## src/rtl/reset_seq_pkg.sv

```systemverilog
// Shared types and helpers for the board reset sequencer.
package reset_seq_pkg;

  typedef enum logic [1:0] {
    S_PLL_RST,
    S_WAIT_LOCK,
    S_STAGE,
    S_RUN
  } state_t;

  localparam int LOCK_CNT_W = 8;

  function automatic int cnt_width(input int x);
    return $clog2(x + 1);
  endfunction

endpackage

```

## src/rtl/reset_seq_sync_2ff.sv

```systemverilog
// Single-bit two-flop synchroniser with a selectable reset value.
module sync_2ff #(
  parameter logic RST_VAL = 1'b0
) (
  input  logic clk,
  input  logic rst_n,
  input  logic d,
  output logic q
);

  logic meta_reg;

  always_ff @(posedge clk or negedge rst_n) begin
    if (!rst_n) begin
      meta_reg <= RST_VAL;
      q        <= RST_VAL;
    end else begin
      meta_reg <= d;
      q        <= meta_reg;
    end
  end

endmodule

```

## src/rtl/reset_seq.sv

```systemverilog
// Board reset/startup sequencer: PLL reset pulse, then staged release of N reset domains.
// Optional WAIT_LOCK timeout with PLL re-pulse is enabled by defining RESET_SEQ_TIMEOUT_EN.
module reset_seq
  import reset_seq_pkg::*;
#(
  parameter int N_STAGES        = 4,
  parameter int PLL_RST_CYCLES  = 4,
  parameter int STAGE_DELAY     = 16,
  parameter int DEBOUNCE_CYCLES = 1000,
  parameter int LOCK_TIMEOUT    = 1024
) (
  input  logic                  clk,
  input  logic                  rst_n,
  input  logic                  key_rst_n,
  input  logic                  pll_locked,
  output logic                  pll_rst,
  output logic [N_STAGES-1:0]   rst_out_n,
  output logic                  seq_done,
  output logic [LOCK_CNT_W-1:0] lock_lost_cnt,
  output logic                  lock_timeout
);

  localparam int DEB_W   = cnt_width(DEBOUNCE_CYCLES);
  localparam int PLL_W   = cnt_width(PLL_RST_CYCLES);
  localparam int STAGE_W = cnt_width(STAGE_DELAY);
  localparam int IDX_W   = cnt_width(N_STAGES);

  localparam logic [DEB_W-1:0]   DEB_MAX    = DEB_W'(DEBOUNCE_CYCLES);
  localparam logic [DEB_W-1:0]   DEB_LAST   = DEB_W'(DEBOUNCE_CYCLES - 1);
  localparam logic [PLL_W-1:0]   PLL_LAST   = PLL_W'(PLL_RST_CYCLES - 1);
  localparam logic [STAGE_W-1:0] STAGE_LAST = STAGE_W'(STAGE_DELAY - 1);
  localparam logic [IDX_W-1:0]   IDX_LAST   = IDX_W'(N_STAGES - 1);

  logic key_s;
  logic lock_s;

  sync_2ff #(.RST_VAL(1'b1)) u_key_sync (
    .clk   (clk),
    .rst_n (rst_n),
    .d     (key_rst_n),
    .q     (key_s)
  );

  sync_2ff #(.RST_VAL(1'b0)) u_lock_sync (
    .clk   (clk),
    .rst_n (rst_n),
    .d     (pll_locked),
    .q     (lock_s)
  );

  // Press latches once the low run reaches DEBOUNCE_CYCLES and holds while the key stays low.
  logic [DEB_W-1:0] deb_cnt_reg;
  logic             press_reg;

  always_ff @(posedge clk or negedge rst_n) begin
    if (!rst_n) begin
      deb_cnt_reg <= '0;
      press_reg   <= 1'b0;
    end else if (key_s) begin
      deb_cnt_reg <= '0;
      press_reg   <= 1'b0;
    end else if (deb_cnt_reg != DEB_MAX) begin
      deb_cnt_reg <= deb_cnt_reg + 1'b1;
      press_reg   <= (deb_cnt_reg == DEB_LAST);
    end
  end

  state_t                  state_reg, state_next;
  logic [PLL_W-1:0]        pll_cnt_reg, pll_cnt_next;
  logic [STAGE_W-1:0]      stage_cnt_reg, stage_cnt_next;
  logic [IDX_W-1:0]        idx_reg, idx_next;
  logic                    pll_rst_reg, pll_rst_next;
  logic [N_STAGES-1:0]     rst_out_reg, rst_out_next;
  logic                    seq_done_reg, seq_done_next;
  logic [LOCK_CNT_W-1:0]   lost_reg, lost_next;
  logic [N_STAGES-1:0]     stage_sel;

  genvar gi;
  generate
    for (gi = 0; gi < N_STAGES; gi++) begin : g_stage_sel
      assign stage_sel[gi] = (idx_reg == IDX_W'(gi));
    end
  endgenerate

`ifdef RESET_SEQ_TIMEOUT_EN
  localparam int               TO_W    = cnt_width(LOCK_TIMEOUT);
  localparam logic [TO_W-1:0]  TO_LAST = TO_W'(LOCK_TIMEOUT - 1);

  logic [TO_W-1:0] to_cnt_reg, to_cnt_next;
  logic            timeout_reg, timeout_next;

  always_ff @(posedge clk or negedge rst_n) begin
    if (!rst_n) begin
      to_cnt_reg  <= '0;
      timeout_reg <= 1'b0;
    end else begin
      to_cnt_reg  <= to_cnt_next;
      timeout_reg <= timeout_next;
    end
  end

  assign lock_timeout = timeout_reg;
`else
  logic unused_timeout_cfg;
  assign unused_timeout_cfg = ^LOCK_TIMEOUT;
  assign lock_timeout       = 1'b0;
`endif

  always_ff @(posedge clk or negedge rst_n) begin
    if (!rst_n) begin
      state_reg     <= S_PLL_RST;
      pll_cnt_reg   <= '0;
      stage_cnt_reg <= '0;
      idx_reg       <= '0;
      pll_rst_reg   <= 1'b1;
      rst_out_reg   <= '0;
      seq_done_reg  <= 1'b0;
      lost_reg      <= '0;
    end else begin
      state_reg     <= state_next;
      pll_cnt_reg   <= pll_cnt_next;
      stage_cnt_reg <= stage_cnt_next;
      idx_reg       <= idx_next;
      pll_rst_reg   <= pll_rst_next;
      rst_out_reg   <= rst_out_next;
      seq_done_reg  <= seq_done_next;
      lost_reg      <= lost_next;
    end
  end

  // Priority: button press, then lock loss (only once staging has begun), then normal progress.
  always_comb begin
    state_next     = state_reg;
    pll_cnt_next   = pll_cnt_reg;
    stage_cnt_next = stage_cnt_reg;
    idx_next       = idx_reg;
    pll_rst_next   = pll_rst_reg;
    rst_out_next   = rst_out_reg;
    seq_done_next  = seq_done_reg;
    lost_next      = lost_reg;
`ifdef RESET_SEQ_TIMEOUT_EN
    to_cnt_next    = '0;
    timeout_next   = 1'b0;
`endif
    if (press_reg) begin
      state_next    = S_PLL_RST;
      pll_cnt_next  = '0;
      pll_rst_next  = 1'b1;
      rst_out_next  = '0;
      seq_done_next = 1'b0;
    end else if ((state_reg == S_STAGE || state_reg == S_RUN) && !lock_s) begin
      state_next    = S_WAIT_LOCK;
      rst_out_next  = '0;
      seq_done_next = 1'b0;
      if (lost_reg != '1) begin
        lost_next = lost_reg + 1'b1;
      end
    end else begin
      case (state_reg)
        S_PLL_RST: begin
          if (pll_cnt_reg == PLL_LAST) begin
            state_next   = S_WAIT_LOCK;
            pll_cnt_next = '0;
            pll_rst_next = 1'b0;
          end else begin
            pll_cnt_next = pll_cnt_reg + 1'b1;
          end
        end
        S_WAIT_LOCK: begin
          if (lock_s) begin
            state_next     = S_STAGE;
            idx_next       = '0;
            stage_cnt_next = '0;
          end
`ifdef RESET_SEQ_TIMEOUT_EN
          else if (to_cnt_reg == TO_LAST) begin
            state_next   = S_PLL_RST;
            pll_cnt_next = '0;
            pll_rst_next = 1'b1;
            timeout_next = 1'b1;
          end else begin
            to_cnt_next = to_cnt_reg + 1'b1;
          end
`endif
        end
        S_STAGE: begin
          if (stage_cnt_reg == STAGE_LAST) begin
            stage_cnt_next = '0;
            rst_out_next   = rst_out_reg | stage_sel;
            if (idx_reg == IDX_LAST) begin
              state_next    = S_RUN;
              seq_done_next = 1'b1;
            end else begin
              idx_next = idx_reg + 1'b1;
            end
          end else begin
            stage_cnt_next = stage_cnt_reg + 1'b1;
          end
        end
        S_RUN: begin
        end
        default: begin
          state_next = S_PLL_RST;
        end
      endcase
    end
  end

  assign pll_rst       = pll_rst_reg;
  assign rst_out_n     = rst_out_reg;
  assign seq_done      = seq_done_reg;
  assign lock_lost_cnt = lost_reg;

endmodule

```

## config.mk

```make
export PLATFORM = ihp-sg13g2
export DESIGN_NAME = reset_seq
export DESIGN_NICKNAME = d
export VERILOG_FILES = /design/src/rtl/reset_seq_pkg.sv /design/src/rtl/reset_seq_sync_2ff.sv /design/src/rtl/reset_seq.sv
export SDC_FILE = /design/constraint.sdc
export NUM_CORES = 1
export LEC_CHECK = 0
export BUFFER_PORTS_ARGS = -buffer_cell sg13g2_buf_1
export CAP_MARGIN = 40
export CORE_MARGIN = 30
export CORE_UTILIZATION = 55
export DETAILED_ROUTE_END_ITERATION = 7
export PLACE_DENSITY = 0.77
export SYNTH_ARGS = -nofsm -noshare
export SYNTH_HDL_FRONTEND = slang
export SYNTH_SLANG_ARGS = --single-unit
```

## constraint.sdc

```tcl
create_clock -name clk -period 1.3 [get_ports clk]
set_input_delay 0.13 -clock clk [delete_from_list [all_inputs] [get_ports clk]]
set_output_delay 0.13 -clock clk [all_outputs]
set_load 0.1 [all_outputs]
```

==> results.txt, run 1 <==
The number of nets with antenna violations after detailed routing came out at 0. The y dimension of the die is between 100 and 150 um. In this run the cell area of the synthesized design comes to 3622 um^2. In this run the critical register-to-register path is launched from state_reg[1]. The count of final setup violators came out at 0. At the later pin of the worst-skew pair, clock insertion delay measures 0.22 ns. The routed wire length on Metal4 is 212 um. For this design the top-level I/O count stands at 19.

The number of gates resized after CTS was 0. After layout, the design draws a total of between 3 and 4 mW. The clock sink count is 42.

The routed length on Metal3 is 2147 um. The slew of the pin with the lowest slew margin came out at roughly 0.43 ns. The number of antenna violations at the first check in global routing came out at 0. For this configuration, the core starts out at a cell density of 56.58%. The leakage power is 164.9 nW. The maximum achievable frequency came out at a little under 900 MHz. The total congestion overflow is 0. The worst setup path is of the reg -> reg kind.

From left edge to right edge, the die measures approximately 140 um. The number of pins with negative max-slew slack in the final report came to 0. The maximum level of the CTS H-tree came out at 3. The final estimated routing congestion in global placement came out at 0.4750. Setup repair after global routing left no endpoint under its margin. The via density per instance came out at 5.952. In the final design database the tool counted 252 nets. The routed design has 5236 um of wire. The setup check on the worst reg-to-reg path leaves a slack of 0.15 ns.

The longest clock path from root to sink contains 2 buffers. The most frequently used flop master after synthesis is sg13g2_dfrbpq_1. The flow ran to the end, and the final reports show no timing, DRC or antenna violations. Synthesis instantiated 24 different standard cells from the library. The count of antenna diodes in the layout is 0.

The average cell area after synthesis came out at about 17 um^2. The number of failing hold endpoints at the final stage was 0. The maximum clock skew at final layout came out at approximately 0.0041 ns.

The count of vias placed by the detailed router came out at 1,500. The floorplan step defined a die boundary enclosing 19,920 um^2. The worst register-to-register path has a depth of 4. Cells with a size suffix above 1 make up 5.556% of the layout. The endpoint of the worst register-to-register path is rst_out_n[2]. The arrival time of the worst setup path came out at 1.23 ns. The endpoint class of the critical path is a flop. The number of buffers created by CTS came out at 9. The number of global-route vias before repair came out at 1,506. The max-fanout violation count came to 0. The total of max-cap violations is 0. The power per standard cell area is 846.5 nW/um^2. The relative slew slack came out at 82.77%. The number of flip-flops in the largest register is 10. The global-route usage over all layers came out at around 3.8%. The DRC violations left came out at 0. The number of filler cells placed in the layout came out at 342. For this run, the detailed router's first-pass iteration total came to 4. For this run, the slowest stage of the critical path takes 0.25 ns. The min-delay analysis places its worst path in the category in -> async. During tapcell insertion the tool placed 0 well taps. The wire-length estimate of the detail-placed layout is 4103 um.

The clock-pin slew of the registers on the worst-case setup and hold paths came out at 0.04 ns. The number of nets handed over by synthesis was around 210. The period utilization is 88.15%.

The startpoint kind of the worst setup timing path is a flop. The slowest cell on the critical path is sg13g2_dfrbpq_1. The layout overhead on the synthesized area came out at 9.920%. The final critical delay including setup and external delays is approximately 1.1 ns.

The largest net degree at the start of global routing came out at 9. Traced cell by cell, the critical path runs through inv_1 > nor4_2 > nand3_1 > o21ai_1. After detailed routing, the average wire length per cell comes to 20.78 um. The maximum fanout along the worst path came out at 8. The routed length on Metal2 is 2876 um. The sequential cell area fraction in the yosys report is 56.81%.

The violation count after the first detailed-routing iteration is 70. The final-layout setup total negative slack is 0 ns. The root buffer selected by CTS is sg13g2_buf_4. The required time of the critical path is 1.39 ns. The synthesized design contains 42 register bits. The first global-routing pass estimated between 8000 and 9000 um of wire. In this run the tool buffered the top-level ports with 17 buffer cells. In this run the post-CTS setup repair buffer count came out at 0.

The worst IR drop on VDD came out at 5695 uV. For this run, the number of Yosys warnings is 1. The area inside the core boundary came out at ~6400 um^2. The TritonCTS clock tree is built. The cell count after synthesis came out at roughly 210. The floorplan has 21 rows.
==> synth_stat cells, drive strengths merged, types with 3 or more instances <==
cell type,number,area (um^2)
xnor2,4,58.06
nand3,9,81.65
and4,5,72.58
nor4,6,76.20
a221oi,3,43.55
nand2,18,130.6
nor3,8,72.58
inv,14,76.20
nand4,4,43.55
buf,8,90.72
o21ai,16,145.2
and2,4,36.29
xor2,8,116.1
nand2b,8,72.58
a21oi,17,154.2
dfrbpq,42,2058
nor2,21,152.4
nor2b,9,81.65
==> critical path, delay by kind of cell, from the launching register on <==
family          cells  cell delay, ns
simple gates        2            0.47
buf+inv             1            0.17
compound gates      1            0.14
flops               1            0.25
==> logic make-up after synthesis <==
group | count (synthesis) | share of synthesized area [%]
AND/OR/NAND/NOR | 95 | 23.60
flip-flops | 42 | 56.81
AO/OA/AOI/OAI | 36 | 9.469
buffers and inverters | 22 | 4.609
XOR/XNOR | 12 | 4.810
multiplexers | 1 | 0.5010
other | 1 | 0.2004
==> how the worst max path moves through the flow <==
stage / from / endpoint / slack [ns] / cells past startpoint
6_report: state_reg[1] / rst_out_n[2] / 0.15 / 4
5_1_grt: state_reg[1] / rst_out_n[2] / 0.05 / 4
4_1_cts: state_reg[1] / rst_out_n[2] / 0.15 / 4
3_5_place_dp: state_reg[1] / rst_out_n[2] / 0.15 / 4
3_3_place_gp: state_reg[1] / rst_out_n[3] / 0.21 / 4
2_1_floorplan: lock_lost_cnt[4] / lock_lost_cnt[6] / 0.0005 / 4
==> cells in the final DEF (no fill, tap or decap), drive strengths merged <==
cell,netlist,final
tielo,1,1
nor4,6,6
nor2b,9,9
nor2,21,21
nand2,18,18
buf,8,43
nor3,8,8
nand3b,2,2
inv,14,20
a221oi,3,3
or2,1,1
mux2,1,1
xnor2,4,4
dfrbpq,42,42
a21oi,17,17
and4,5,5
nand2b,8,8
and2,4,4
dlygate4sd3,0,2
xor2,8,8
nand4,4,4
o21ai,16,16
nand3,9,9
==> where the power goes <==
| part | switching [mW] | internal [mW] | total, mW |
|---|---|---|---|
| sequential | 0.125 | 1.99 | 2.12 |
| clock | 0.272 | 0.268 | 0.540 |
| combinational | 0.525 | 0.190 | 0.715 |
==> layer usage <==
metal / vias up / track usage, % / share of wire (%)
Metal4: 0 / 0 / 4.0
Metal5: - / 0 / 0
Metal3: 35 / 5.478 / 41
Metal1: 824 / - / -
Metal2: 641 / 10.08 / 55
==> metrics by stage <==
step           utilization, %  worst slack [ns]  cell area, um^2  std cells  hold slack [ns]
2_1_floorplan               -         0.0005308             3623        209           0.1622
3_3_place_gp            59.13            0.2129             3785        235           0.1845
3_5_place_dp            59.13            0.1510             3785        235           0.1860
4_1_cts                 62.19            0.1466             3981        252           0.1504
5_1_grt                 62.19           0.04703             3981        252           0.1361
6_report                62.19            0.1540             3981        252           0.1663
==> final cells by class <==
class	count	area [um^2]	area share (%)
Inverter	14	76.20	1.914
Clock buffer	9	130.6	3.282
Sequential cell	42	2059	51.73
Multi-Input combinational cell	144	1390	34.91
Clock inverter	6	32.66	0.8204
Timing Repair Buffer	36	284.9	7.156
Tie cell	1	7.258	0.1823
==> timing repair <==
action / 4_1_cts / 5_1_grt
hold endpoints to repair: 2 / 0
endpoints found under the setup margin: 0 / 0
hold buffers: 2 / 0
(Power assumes the default switching activity.)
==> run 2, diff against run 1 <==
==> constraint.sdc (replaced) <==
create_clock -name clk -period 1.3 [get_ports clk]
set_input_delay 0 -clock clk [delete_from_list [all_inputs] [get_ports clk]]
set_output_delay 0 -clock clk [all_outputs]
set_load 0.1 [all_outputs]
==> run 2 against run 1 <==
- global-route usage is 0.24 points higher
- fmax is 4.7% lower
- via count is 3.3% higher
- first-iteration DRC count is 14% higher
- sequential power hardly changed
- clock skew is 0.0024 ns higher
- routed wire length is 6.9% higher
- clock power is 0.9% higher
- largest cell class unchanged
- largest power group unchanged
- highest routed layer unchanged
==> results.txt, run 2 (synthesized netlist as in run 1, its figures left out) <==
The run finished with clean final reports. The power per standard cell area came out at 851.1 nW/um^2 (+0.54%). The half-perimeter wire length after placement was 4227 um (+3.0%). The count of final setup violators is 0 (unchanged). The first-pass GRT wire length is 8942 um (+6.3%). The violation count after the first detailed-routing iteration came to 80 (+14%).

STA classifies the critical path startpoint as a flop. The largest net degree at the start of global routing is 9 (unchanged). The internal power came to 2.447 mW (about the same). The width of the die is 141.1 um (unchanged). The required time of the critical path came out at 1.39 ns (about the same). In the layout the commonest cells are 41 x sg13g2_dfrbpq_1, 33 x sg13g2_buf_1, 21 x sg13g2_nor2_1.

The DRC violations left came out at 0 (unchanged). The Metal4 capacity usage during global routing came to 0% (unchanged). The count of pins on the block boundary is 19 (unchanged).

The maximum fanout along the worst path is 8 (unchanged). The slew of the pin with the lowest slew margin is 0.4299 ns (-0.002000 ns). The final standard cell count with taps included and fillers excluded was 252 (unchanged). The count of vias placed by the detailed router is 1,550 (+3.3%). STA classifies the critical path endpoint as a flop. The worst setup path category is reg -> reg. The total die area is 19,920 um^2 (unchanged). The global-route usage over all layers is 3.996% (+0.24 points). The number of core rows is 21 (unchanged). The global routing usage on Metal3 is 5.835% (+0.36 points). The layer with the highest usage is Metal2.

The post-cts gate resize count is 0 (unchanged). The maximum single-stage delay on the critical path is 0.25 ns (about the same). The proportion of layout cells with a drive suffix above 1 is 4.762% (-0.79 points).

The summed area of non-filler cells in the final layout is 3977 um^2 (about the same). The number of nets in the finished design came out at 252 (unchanged). The clock sink count came to 42 (unchanged). The arrival time of the worst setup path is 1.29 ns (+0.06 ns). The clock insertion delay at the later pin of the skew report came out at 0.23 ns (about the same). The final estimated routing congestion in global placement is 0.4690 (-1.3%).

The number of placed instances, taps included came to 235 (unchanged). The average wire length per cell after detail routing came to 22.20 um (+6.9%). The min-delay analysis places its worst path in the category in -> async.

The number of detailed-route iterations in the first pass came to 4 (unchanged). The clock-pin slew of the registers on the worst-case setup and hold paths is 0.04 ns (about the same). For this design, the slowest cell found on the critical path is sg13g2_dfrbpq_1.

The relative slew slack came out at 82.85% (about the same). Setup repair after global routing left no endpoint under its margin. The post-CTS setup buffer count is 0 (unchanged). TritonCTS built the clock tree. The maximum level of the CTS H-tree came to 3 (unchanged).

The area inside the core boundary came out at 6401 um^2 (unchanged). The total congestion overflow came out at 0 (unchanged). The part of the power in combinational logic came out at 21.3% (about the same). The maximum buffer depth of the clock tree is 2 (unchanged). The maximum achievable frequency is 831.4 MHz (-4.7%). The clock network power share is 16.1% (about the same). The total of max-cap violations came out at 0 (unchanged). The root buffer cell chosen for the clock tree is sg13g2_buf_4. The share of power burned in registers is 62.6% (-0.2 points). The period utilization came out at 92.52% (+4.4 points).

The switching component of the power is 0.9383 mW (+1.8%). The total length of routed wires is 5595 um (+6.9%). The max-fanout violation count is 0 (unchanged). The final-layout setup total negative slack came out at 0 ns (unchanged). The post-cts hold buffer count was 2 (unchanged). The tap cell instance count was 0 (unchanged). The pre-CTS setup slack is 0.1330 ns (-0.01798 ns). The final critical delay including setup and external delays is 1.203 ns (+0.05678 ns). The switching power share of the total came to 27.72% (+0.35 points). The count of antenna diodes in the layout is 0 (unchanged). The maximum clock skew at final layout came out at 0.006517 ns (+0.002413 ns). The number of flip-flops in the largest register came out at 10 (unchanged).

The area occupied by multi-input gates is 1390 um^2 (unchanged). The number of filler cells placed in the layout is 332 (-2.9%). The number of pins with negative max-slew slack in the final report came to 0 (unchanged). The leading cell type in the layout, fill and taps excluded is sg13g2_dfrbpq_1. The Metal2 track demand over resource is 10.71% (+0.62 points). The worst path setup slack after routing came out at 0.09725 ns (-0.05678 ns). The area occupied by registers is 2059 um^2 (unchanged). The leakage power is 167.6 nW (+1.6%).

The placed standard-cell area came to 3781 um^2 (about the same). The layout overhead on the synthesized area was 9.820% (about the same). The number of buffers created by CTS is 9 (unchanged). The number of global-route vias before repair is 1,548 (+2.8%). The via density per instance came to 6.151 (+3.3%). The number of antenna violations at the first check in global routing is 0 (unchanged). Walking the worst path, the cells encountered are inv_1 > nor4_2 > nand3_1 > o21ai_1. The number of failing hold endpoints at the final stage is 0 (unchanged).

The y dimension of the die is 141.1 um (unchanged). The worst IR drop on VDD came out at 6293 uV (+10%). The number of input and output port buffers inserted is 17 (unchanged). The number of nets with antenna violations after detailed routing is 0 (unchanged). The initial cell density of the core is 56.58% (unchanged).
==> run 2: cell count changes in the layout (fill, tap and decap cells not counted) <==
cell,change
sg13g2_buf_1,+2
sg13g2_buf_2,-2
==> run 2: worst max-delay path: cells and delay by family (launching register included) <==
family	cells	cell delay, ns
and+or+nand+nor	2	0.49
AOI/OAI and AO/OA	1	0.15
buffers and inverters	1	0.18
DFF	1	0.25
==> run 2: area by class of cell <==
cell class / count / share of cell area, %
multi-input cells: 144 / 34.95
repair buffers: 36 / 7.071
clock inverters: 6 / 0.8212
tie cells: 1 / 0.1825
flip-flops and latches: 42 / 51.78
inverters: 14 / 1.916
clock buffers: 9 / 3.285
==> run 2: final timing paths <==
| path | from | end | slack (ns) | cells past startpoint |
|---|---|---|---|---|
| setup / recovery | state_reg[1] | seq_done | 0.1 | 4 |
| hold / removal | rst_n | lock_lost_cnt[2] | 0.02 | 1 |
| setup reg to reg | state_reg[1] | seq_done | 0.1 | 4 |
| hold reg to reg | u_lock_sync.meta_reg | u_lock_sync.q | 0.20 | 0 |
| max in group asynchronous | rst_n | idx_reg[0] | 0.85 | 3 |
| min in group clk | u_lock_sync.meta_reg | u_lock_sync.q | 0.20 | 0 |
==> run 2: per-stage QoR <==
step	utilization (%)	hold WS [ns]	total power, mW
2_1_floorplan	-	0.03223	2.715
3_3_place_gp	59.07	0.08441	2.832
3_5_place_dp	59.07	0.08574	2.848
4_1_cts	62.13	0.02715	3.405
5_1_grt	62.13	0.006000	3.511
6_report	62.13	0.02451	3.385
==> run 2: routing by layer <==
layer   vias up  part of all wire, %  wire length [um]
Metal1      830                    -                 -
Metal2      671                   56              3154
Metal3       49                   40              2238
Metal4        0                  3.6               202
Metal5        -                    0                 0
==> run 2: power by group through the flow <==
stage	logic, mW	registers (mW)	clock network, mW
2_1_floorplan	0.342	2.37	0
6_report	0.721	2.12	0.545
3_3_place_gp	0.700	2.13	0
5_1_grt	0.772	2.13	0.607
3_5_place_dp	0.712	2.14	0
4_1_cts	0.724	2.12	0.564
==> run 3, diff against run 2 <==
SETUP_SLACK_MARGIN = 0.15   (was unset)
==> run 3 against run 2 <==
- die area unchanged
- register-to-register slack improved by 0.12 ns
- critical path depth increased by 1
- combinational power increased by 3.5%
- non-clock buffer count increased by 4
- largest cell class unchanged
==> results.txt, run 3 (synthesized netlist as in run 1, its figures left out) <==
The run finished with clean final reports. The classification of the worst-slack hold path is in -> async. The worst setup path is captured at a flop. The DRC violations left came out at 0 (unchanged). The initial cell density of the core was 56.58% (unchanged). The number of failing hold endpoints at the final stage came out at 0 (unchanged).

The count of vias placed by the detailed router is 1,531 (-1.2%). TritonCTS built the clock tree. The switching power share of the total is 27.73% (about the same). The global-route usage over all layers was 3.779% (-0.22 points). The average wire length per cell after detail routing is 21.07 um (-5.1%). The clock-pin slew of the registers on the worst-case setup and hold paths came to 0.04 ns (about the same). The number of global-route vias before repair is 1,458 (-5.8%). The final estimated routing congestion in global placement is 0.4741 (+1.1%).

The slowest cell on the critical path is sg13g2_dfrbpq_1. The part of the power in combinational logic is 21.8% (+0.5 points). The count of pins on the block boundary came to 19 (unchanged). The number of pins with negative max-slew slack in the final report is 0 (unchanged). The width of the die came to 141.1 um (unchanged). The area inside the core boundary is 6401 um^2 (unchanged). The count of antenna diodes in the layout came out at 0 (unchanged). The root buffer selected by CTS is sg13g2_buf_4. The count of final setup violators is 0 (unchanged). The total buffers and inverters traversed by the critical path came out at 2 (+1). The max-fanout violation count is 0 (unchanged). The worst setup path is launched from a flop.

The slew of the pin with the lowest slew margin came out at 0.4303 ns (+0.0003595 ns). The total congestion overflow is 0 (unchanged). The number of nets with antenna violations after detailed routing came out at 0 (unchanged). The violation count after the first detailed-routing iteration is 107 (+34%). The final-layout setup total negative slack came out at 0 ns (unchanged). Setup repair after global routing left no endpoint under its margin.

The period utilization came out at 83.05% (-9.5 points). The tap cell instance count is 0 (unchanged). The final critical delay including setup and external delays is 1.080 ns (-0.1231 ns). The final standard cell count with taps included and fillers excluded is 257 (+2.0%). The worst path setup slack after routing is 0.2203 ns (+0.1231 ns). The total length of routed wires was 5416 um (-3.2%). The total of max-cap violations came out at 0 (unchanged).

Walking the worst path, the cells encountered are inv_2 > nor4_2 > nand3_1 > buf_4 > o21ai_1. The half-perimeter wire length after placement came out at 4114 um (-2.7%). The arrival time of the worst setup path came to 1.17 ns (-0.12 ns). The maximum single-stage delay on the critical path is 0.25 ns (about the same). The largest net degree at the start of global routing is 9 (unchanged). The clock sink count came out at 42 (unchanged). The relative slew slack is 82.84% (about the same). The internal power was 2.479 mW (+1.3%). The share of power burned in registers is 61.6% (-1.0 points).

The maximum level of the CTS H-tree is 3 (unchanged). The leakage power is 168.1 nW (+0.35%). The maximum fanout along the worst path was 8 (unchanged). The number of detailed-route iterations in the first pass was 4 (unchanged). The clock network power share is 16.6% (+0.5 points).

The pre-CTS setup slack was 0.1241 ns (-0.008968 ns). The number of input and output port buffers inserted came to 17 (unchanged). The switching component of the power came to 0.9512 mW (+1.4%).

The top cell types in the final layout, fill and taps aside, are 36 x sg13g2_dfrbpq_1, 35 x sg13g2_buf_1, 21 x sg13g2_nor2_1. The clock insertion delay at the later pin of the skew report was 0.23 ns (about the same). The worst IR drop on VDD is 7023 uV (+12%). The maximum achievable frequency came out at 926.2 MHz (+11%). The number of flip-flops in the largest register is 10 (unchanged).

The number of placed instances, taps included is 237 (+0.85%). The number of buffers created by CTS is 9 (unchanged). The layout overhead on the synthesized area came out at 11.72%. The proportion of layout cells with a drive suffix above 1 is 8.560% (+3.8 points). The y dimension of the die was 141.1 um (unchanged). The maximum clock skew at final layout came out at 0.005843 ns (-0.0006740 ns).

The maximum buffer depth of the clock tree is 2 (unchanged). The via density per instance is 5.957 (-3.1%). The required time of the critical path is 1.39 ns (about the same).

The number of core rows came to 21 (unchanged). The power per standard cell area came to 847.7 nW/um^2 (-0.40%). The number of nets in the finished design came out at 256 (+1.6%). The total die area is 19,920 um^2 (unchanged). The number of antenna violations at the first check in global routing came to 0 (unchanged). The first-pass GRT wire length is 8438 um (-5.6%). The worst setup path category is reg -> reg.

The leading cell type in the layout, fill and taps excluded is sg13g2_dfrbpq_1. Broken down by cell family, the worst path's largest delay share belongs to simple AND/OR/NAND/NOR gates.
## run 3: changes by cell type in the layout (fill, tap and decap cells not counted), moves of 2 or more
cell	delta
sg13g2_buf_2	+2
sg13g2_buf_1	+2
sg13g2_dfrbpq_2	+5
sg13g2_dfrbpq_1	-5
## run 3: power groups by stage
stage / Combinational, mW / Sequential (mW) / Clock, mW
4_1_cts: 0.746 / 2.11 / 0.585
3_5_place_dp: 0.734 / 2.13 / 0
6_report: 0.746 / 2.11 / 0.569
3_3_place_gp: 0.732 / 2.13 / 0
2_1_floorplan: 0.341 / 2.39 / 0
5_1_grt: 0.796 / 2.13 / 0.625
## run 3: per-layer routing
layer | GRT usage, % | wire [um] | part of all wire (%) | vias up
Metal5 | 0 | 0 | 0 | -
Metal4 | 0 | 84 | 1.6 | 0
Metal3 | 5.675 | 2164 | 40 | 23
Metal2 | 9.924 | 3168 | 58 | 675
Metal1 | - | - | - | 833
## run 3: worst reg2reg max path, delay by kind of cell, from the launching register on
kind	cells	stage delay, ns
AOI/OAI and AO/OA	1	0.11
buffers and inverters	2	0.23
DFF	1	0.25
and+or+nand+nor	2	0.35
## run 3: final cells by class
class	instances	area, um^2
clock buffers	10	137.9
inverters	14	78.02
tie cells	1	7.258
fillers	309	2355
multi-input cells	144	1401
clock inverters	6	32.66
flip-flops and latches	42	2068
repair buffers	40	321.1
## run 3: worst paths after layout
path / startpoint / end / slack [ns] / depth (start not counted)
max in group asynchronous: rst_n / deb_cnt_reg[1] / 0.86 / 3
worst max-delay path: state_reg[1] / rst_out_n[1] / 0.22 / 5
worst min register to register: u_lock_sync.meta_reg / u_lock_sync.q / 0.20 / 0
worst max register to register: state_reg[1] / rst_out_n[1] / 0.22 / 5
worst min-delay path: rst_n / lock_lost_cnt[4] / 0.06 / 1
min in group clk: u_lock_sync.meta_reg / u_lock_sync.q / 0.20 / 0
## run 3: what timing repair did
item                                    in CTS  in global routing
hold buffers                                 2                  0
pin swaps                                    1                  2
hold endpoints to repair                     2                  0
setup buffers                                1                  1
resized for setup                            0                  3
endpoints found under the setup margin       4                  4
## run 3: per-stage QoR
stage	util [%]	hold slack [ns]	area, um^2	power [mW]
finish	63.21	0.06163	4046	3.430
global route	63.21	0.05431	4046	3.552
CTS	62.87	0.06227	4024	3.439
detailed placement	59.47	0.08988	3807	2.869
global placement	59.47	0.08568	3807	2.858
floorplan	-	0.03223	3631	2.727
